<file path="src/rtl/flex_updown_counter.sv">
// Up/down counter with programmable terminal value, synchronous clear/load,
// wrap or saturate behaviour, terminal flag/pulse and a saturating wrap-event count.
module flex_updown_counter #(
  parameter int NUM_CNT_BITS  = 4,
  parameter int WRAP_CNT_BITS = 8
) (
  input  logic                     clk,
  input  logic                     n_rst,
  input  logic                     clear,
  input  logic                     load,
  input  logic [NUM_CNT_BITS-1:0]  load_val,
  input  logic                     count_enable,
  input  logic                     count_up,
  input  logic                     sat_mode,
  input  logic [NUM_CNT_BITS-1:0]  rollover_val,
  output logic [NUM_CNT_BITS-1:0]  count_out,
  output logic                     rollover_flag,
  output logic                     rollover_pulse,
  output logic [WRAP_CNT_BITS-1:0] wrap_count
);

  localparam logic [NUM_CNT_BITS-1:0] CNT_ONE = NUM_CNT_BITS'(1);

  logic [NUM_CNT_BITS-1:0]  count_q, count_d;
  logic                     flag_q, flag_d;
  logic                     pulse_q, pulse_d;
  logic [WRAP_CNT_BITS-1:0] wrap_q, wrap_d;

  logic [NUM_CNT_BITS-1:0]  terminal;
  logic [NUM_CNT_BITS-1:0]  step_next;
  logic                     wrap_evt;

  // The wrap-event count sticks at all-ones instead of rolling over.
  function automatic logic [WRAP_CNT_BITS-1:0] sat_inc(input logic [WRAP_CNT_BITS-1:0] v);
    if (&v) return v;
    return v + WRAP_CNT_BITS'(1);
  endfunction

  function automatic logic [NUM_CNT_BITS-1:0] clamp_load(input logic [NUM_CNT_BITS-1:0] v,
                                                         input logic [NUM_CNT_BITS-1:0] r);
    if (v > r) return r;
    return v;
  endfunction

  assign terminal = count_up ? rollover_val : CNT_ONE;

  // Next value of one enabled step, assuming rollover_val is non-zero.
  always_comb begin
    step_next = count_q;
    wrap_evt  = 1'b0;
    if (count_up) begin
      if (count_q < rollover_val) begin
        step_next = count_q + CNT_ONE;
      end else if (sat_mode) begin
        step_next = rollover_val;
      end else begin
        step_next = CNT_ONE;
        wrap_evt  = 1'b1;
      end
    end else begin
      if (count_q > rollover_val) begin
        step_next = rollover_val;
      end else if (count_q > CNT_ONE) begin
        step_next = count_q - CNT_ONE;
      end else if (sat_mode) begin
        step_next = CNT_ONE;
      end else begin
        step_next = rollover_val;
        wrap_evt  = 1'b1;
      end
    end
  end

  // Priority: clear > load > count_enable > hold.
  always_comb begin
    count_d = count_q;
    flag_d  = flag_q;
    pulse_d = 1'b0;
    wrap_d  = wrap_q;
    if (clear) begin
      count_d = '0;
      flag_d  = 1'b0;
      wrap_d  = '0;
    end else if (load) begin
      count_d = clamp_load(load_val, rollover_val);
      flag_d  = 1'b0;
    end else if (count_enable) begin
      if (rollover_val == '0) begin
        count_d = '0;
        flag_d  = 1'b0;
      end else begin
        count_d = step_next;
        flag_d  = (step_next == terminal);
        pulse_d = (step_next == terminal) && (count_q != terminal);
        if (wrap_evt) wrap_d = sat_inc(wrap_q);
      end
    end
  end

  always_ff @(posedge clk or negedge n_rst) begin
    if (!n_rst) begin
      count_q <= '0;
      flag_q  <= 1'b0;
      pulse_q <= 1'b0;
      wrap_q  <= '0;
    end else begin
      count_q <= count_d;
      flag_q  <= flag_d;
      pulse_q <= pulse_d;
      wrap_q  <= wrap_d;
    end
  end

  assign count_out      = count_q;
  assign rollover_flag  = flag_q;
  assign rollover_pulse = pulse_q;
  assign wrap_count     = wrap_q;

endmodule
</file>
<file path="config.mk">
export PLATFORM = ihp-sg13g2
export DESIGN_NAME = flex_updown_counter
export DESIGN_NICKNAME = d
export VERILOG_FILES = /design/src/rtl/flex_updown_counter.sv
export SDC_FILE = /design/constraint.sdc
export NUM_CORES = 1
export LEC_CHECK = 0
export BUFFER_PORTS_ARGS = -buffer_cell sg13g2_buf_2
export CORE_MARGIN = 18
export CORE_UTILIZATION = 45
export CTS_CLUSTER_SIZE = 5
export DETAILED_ROUTE_END_ITERATION = 10
export PLACE_DENSITY = 0.66
export RECOVER_POWER = 25
export SLEW_MARGIN = 20
export SYNTH_ARGS = -nofsm -noshare
export SYNTH_HDL_FRONTEND = slang
export SYNTH_SLANG_ARGS = --single-unit
</file>
<file path="constraint.sdc">
create_clock -name clk -period 4.7 [get_ports clk]
set_input_delay 1.175 -clock clk [delete_from_list [all_inputs] [get_ports clk]]
set_output_delay 1.175 -clock clk [all_outputs]
set_load 0.01 [all_outputs]
</file>
After elaboration in Yosys (flattened, before gate mapping) --
Index checks and enable logic that the tools add are counted. Widths: inputs -> output; s select.
Operators by class: order comparisons 4, eq/ne operators 5, multiplexer cells 41, add/subtract/negate cells 3, reductions and logical operators 7
Operators with widths (number):
- $mux 4 | 13
- $mux 8 | 6
- $mux 1 | 22
- $add 8x1->8 const B | 1
- $gt 4x4->1 | 2
- $reduce_and 8->1 | 1
- $reduce_and 5->1 | 1
- $add 4x1->4 const B | 1
- $eq 4x4->1 | 1
- $gt 4x1->1 const B | 1
- $logic_not 4->1 | 1
- $lt 4x4->1 | 1
- $ne 2x2->1 const B | 2
- $ne 4x4->1 | 1
- $reduce_bool 2->1 | 2
- $sub 4x1->4 const B | 1
- $ne 3x3->1 const B | 1
- $reduce_bool 3->1 | 1
- $logic_and 1x1->1 | 1
Word-level totals: register bits 14, output and inout bits 14, input bits 15, word-level logic and storage cells 64

Logic depth before layout (Yosys ltp) --
word-level depth 15, depth in mapped cells 9, mapped depth without buffers 7

Worst setup path after synthesis --
Ideal clock, no wire load.
path type input-to-reg, start point input port rollover_val[0], end point register wrap_q[1] (netlist: wrap_count[1]), setup time 126 ps, required time 4574 ps, cell stages on the path 8, path slack 2356 ps, path buffers 1, arrival time 2218 ps, path through nor2b_1 > o21ai_1 > a21o_2 > nand3_1 > a221oi_1 > buf_2 > nand3_1 > a21oi_1
Between the ends: word-level cells in the longest chain between the ends 5, elaborated cells between the ends (all ways) 9, classes of those cells order compare (2); eq/ne (1); mux (3); reduce/logical (3)
Ends and longest elaborated chain:
- start: declaration | RTL line 15 | input logic [NUM_CNT_BITS-1:0] rollover_val,
- $gt 4x4->1 / $lt 4x4->1 (equally long branches) | RTL line 61, 52
- $mux 1, on equally long branches | RTL line 61, 52
- $mux 1 | RTL line 51 | if (count_up) begin
- $reduce_bool 2->1 (no source line)
- $reduce_and 5->1 (no source line) *
- end signal: assignment | RTL line 110 | wrap_q <= wrap_d;
- end: declaration | RTL line 27 | logic [WRAP_CNT_BITS-1:0] wrap_q, wrap_d;
Every way passes the cells marked *; elsewhere a longest branch is shown, timed or not. A chain may end at the register's enable or synchronous reset.

Final worst setup path --
start point input port rollover_val[0], end point register wrap_q[2] (netlist: wrap_count[2])
Same word-level chain as after synthesis.

==> impl_results.md <==
* Clock transition at path regs at 0.05 ns
* Cells after Synth at 200
* Hold buffers post-CTS at 0
* Wire per inst at 24.3 microns
* Pre-antenna DRT Iters at 4
* CP max stage delay at 0.39 ns
* Total CTS buffers at 3
* CP Launch Type: primary input
* Synth top area share at 0.269
* PwrDens at 105 mW/mm^2
* Status: finished, final reports clean
* Leak Pwr at 167 nW
* Starting DRT DRC Count at ~130
* Pins over their fanout limit at 0
* Die Ht at 111 microns
* FILL cells at roughly 340
* Avg Vias per Cell at 6.50
* Worst hold path cell count at 2
* Nets at about 250
* Drt drc at 0
* Post-CTS Setup Bufs at 0
* Internal Power at between 0.2 and 0.25 mW
* Largest area contributor in the netlist: dfrbpq_1
* Combinational share of power at 0.281
* Clock buffer depth at 2
* Worst path cell trace: buf_2 -> nor2b_1 -> o21ai_1 -> a21oi_1 -> o21ai_1 -> a221oi_1 -> buf_1 -> nand3_1 -> a21oi_1
* GRT Resource Usage Total at 0.0651
* Sw frac at 0.251
* Syn_nets at 215
* Post-CTS sizing at 0
* Syn-to-layout area delta at 11.0%
* Well-Tap Cells at 0
* Number of global-route vias before repair at between 1500 and 2000
* TNS Setup at 0 ns
* CP max stage cell: a221oi_1
* Post-layout util at 0.527
* Fin crit period at 2.67 ns
* Area of the die at 0.0124 sq mm
* Hold Vio Cnt, Final at 0
* Synth unique cells at 31
* Fmax at 374 MHz
* YS warnings at 1
* Ratio of cells with drive above 1 in the final layout at 0.145
* Unrepaired setup endpoints after global routing: false
* Crit-path max FO at 8
* Crit share post-route at 0.568
* # setup viols final at 0
* Worst r2r path cells at 9
* Post-DP HPWL at around 4.7 mm
* Max-slew violations at 0
* Min-delay worst type: flip-flop to flip-flop
* Row cnt at 19
* VDD IR-drop max at 1.39 mV
* Clock network fraction of design power at 0.157
* CTS Sinks at 14
* Top Ports at 29
* Initial Util at 0.475
* CP endpoint kind: flip-flop
* Max Cap Violations at 0
* Critical Path AT at between 2 and 3 ns
* Seq pwr share at 0.563
* GRT overflow at 0
* Worst rel slew slack at 0.837
* Commonest non-fill, non-tap cells in the layout: 27 x a21oi_1, 27 x buf_2, 17 x buf_1, 16 x inv_1, 14 x dfrbpq_1
* Register area share after synthesis at 0.269
* NetSw at roughly 0.075 mW
* Synthesis-stage register bit count at 14
* First-pass GRT wire length at 9.21 mm
* Clock skew at between 0.004 and 0.005 ns
* CTS root buffer: buf_4
* Top cells by area, synth: dfrbpq_1 27%, a21oi_1 9.6%, a221oi_1 6.8%
* Post-Syn Area at about 0.0026 sq mm
* Worst-Skew Late Latency at between 0.15 and 0.2 ns
* H-tree depth at 1
* Setup Crit Path Kind: primary input to flip-flop
* Vias at ~1500
* Total Wirelength at around 5.7 mm
* Die Wd at 111 microns
* Post-synth top flop: dfrbpq_1
* Synthesized area per cell at 12.8 sq um
* GPL Wtd Cong at roughly 0.51
* ANT cells at 0
* PortBufs at 28
* Remaining antenna violation count at 0
* Critical Path RT at 4.75 ns
* Initial antenna violation count at 0
* Placeable core area at 0.00538 sq mm
* Largest net degree at the start of global routing at 9
* Tightest Pin Transition at 0.409 ns
* TritonCTS clock tree: built
[registers in the layout (all words and copies together), names as in the netlist]
register        cells
count_out           4
rollover_flag       1
rollover_pulse      1
wrap_count          8
[logic make-up after synthesis]
logic type,Yosys count,synth area share
xor+xnor,8,0.0455
mux,6,0.0426
flops,14,0.269
compound gates,63,0.266
buf+inv,30,0.0881
simple gates,79,0.289
[cell usage after synthesis (2+ instances only)]
| cell | count |
|---|---|
| nor2_1 | 7 |
| mux2_1 | 6 |
| buf_1 | 9 |
| nand3_1 | 12 |
| xor2_1 | 5 |
| dfrbpq_1 | 14 |
| buf_8 | 2 |
| or2_1 | 2 |
| a21o_1 | 9 |
| nor4_1 | 4 |
| and2_1 | 10 |
| a221oi_1 | 12 |
| or3_1 | 2 |
| xnor2_1 | 3 |
| nor2b_1 | 9 |
| buf_2 | 2 |
| a21oi_1 | 27 |
| nand3b_1 | 4 |
| a22oi_1 | 2 |
| nand2b_1 | 5 |
| nor3_1 | 6 |
| inv_1 | 16 |
| nand2_1 | 13 |
| o21ai_1 | 12 |
[cell type report]
class | count | area, sq um | area share
clock buffers | 3 | 43.5 | 0.0154
inverters | 17 | 94.3 | 0.0333
multi-input cells | 156 | 1640 | 0.579
flip-flops and latches | 14 | 686 | 0.242
repair buffers | 44 | 368 | 0.130
[power groups by stage]
| stage | Sequential (mW) | Combinational (mW) | Clock [mW] |
|---|---|---|---|
| 6_report | 0.168 | 0.0836 | 0.0467 |
| 3_5_place_dp | 0.170 | 0.0818 | 0 |
| 2_1_floorplan | 0.170 | 0.0597 | 0 |
| 5_1_grt | 0.168 | 0.0925 | 0.0518 |
| 3_3_place_gp | 0.170 | 0.0813 | 0 |
| 4_1_cts | 0.168 | 0.0824 | 0.0485 |
[path summary, 6_finish.rpt]
path                            startpoint            end  slack, ns
max                        rollover_val[0]  wrap_count[2]       2.03
min                          wrap_count[7]  wrap_count[7]       0.31
max reg2reg                   count_out[0]  wrap_count[2]       2.67
min reg2reg                  wrap_count[7]  wrap_count[7]       0.31
max in group asynchronous            n_rst  wrap_count[5]       3.10
min in group asynchronous            n_rst  wrap_count[0]       1.31
[worst max-delay path: cells and delay by family]
| family | cells | cell delay (ns) |
|---|---|---|
| buf+inv | 2 | 0.34 |
| simple gates | 2 | 0.24 |
| compound gates | 5 | 0.97 |
[layer usage]
layer | wire (microns) | up-vias | share of wire | global-route usage
Metal5 | 6 | - | 0.0011 | 0
Metal2 | 2980 | 683 | 0.52 | 0.170
Metal3 | 2480 | 43 | 0.44 | 0.0991
Metal4 | 211 | 2 | 0.037 | 0.000781
Metal1 | - | 792 | - | -
[through the flow]
stage | cells | total power [mW] | area (sq um) | hold WS [ns] | setup WS [ns]
2_1_floorplan | 200 | 0.229 | 2550 | 0.297 | 2.36
3_3_place_gp | 231 | 0.251 | 2790 | 0.303 | 1.96
3_5_place_dp | 231 | 0.252 | 2790 | 0.296 | 1.87
4_1_cts | 234 | 0.299 | 2840 | 0.308 | 2.05
5_1_grt | 234 | 0.312 | 2830 | 0.331 | 1.86
6_report | 234 | 0.298 | 2830 | 0.307 | 2.03
Power figures use the tool's default switching activity.
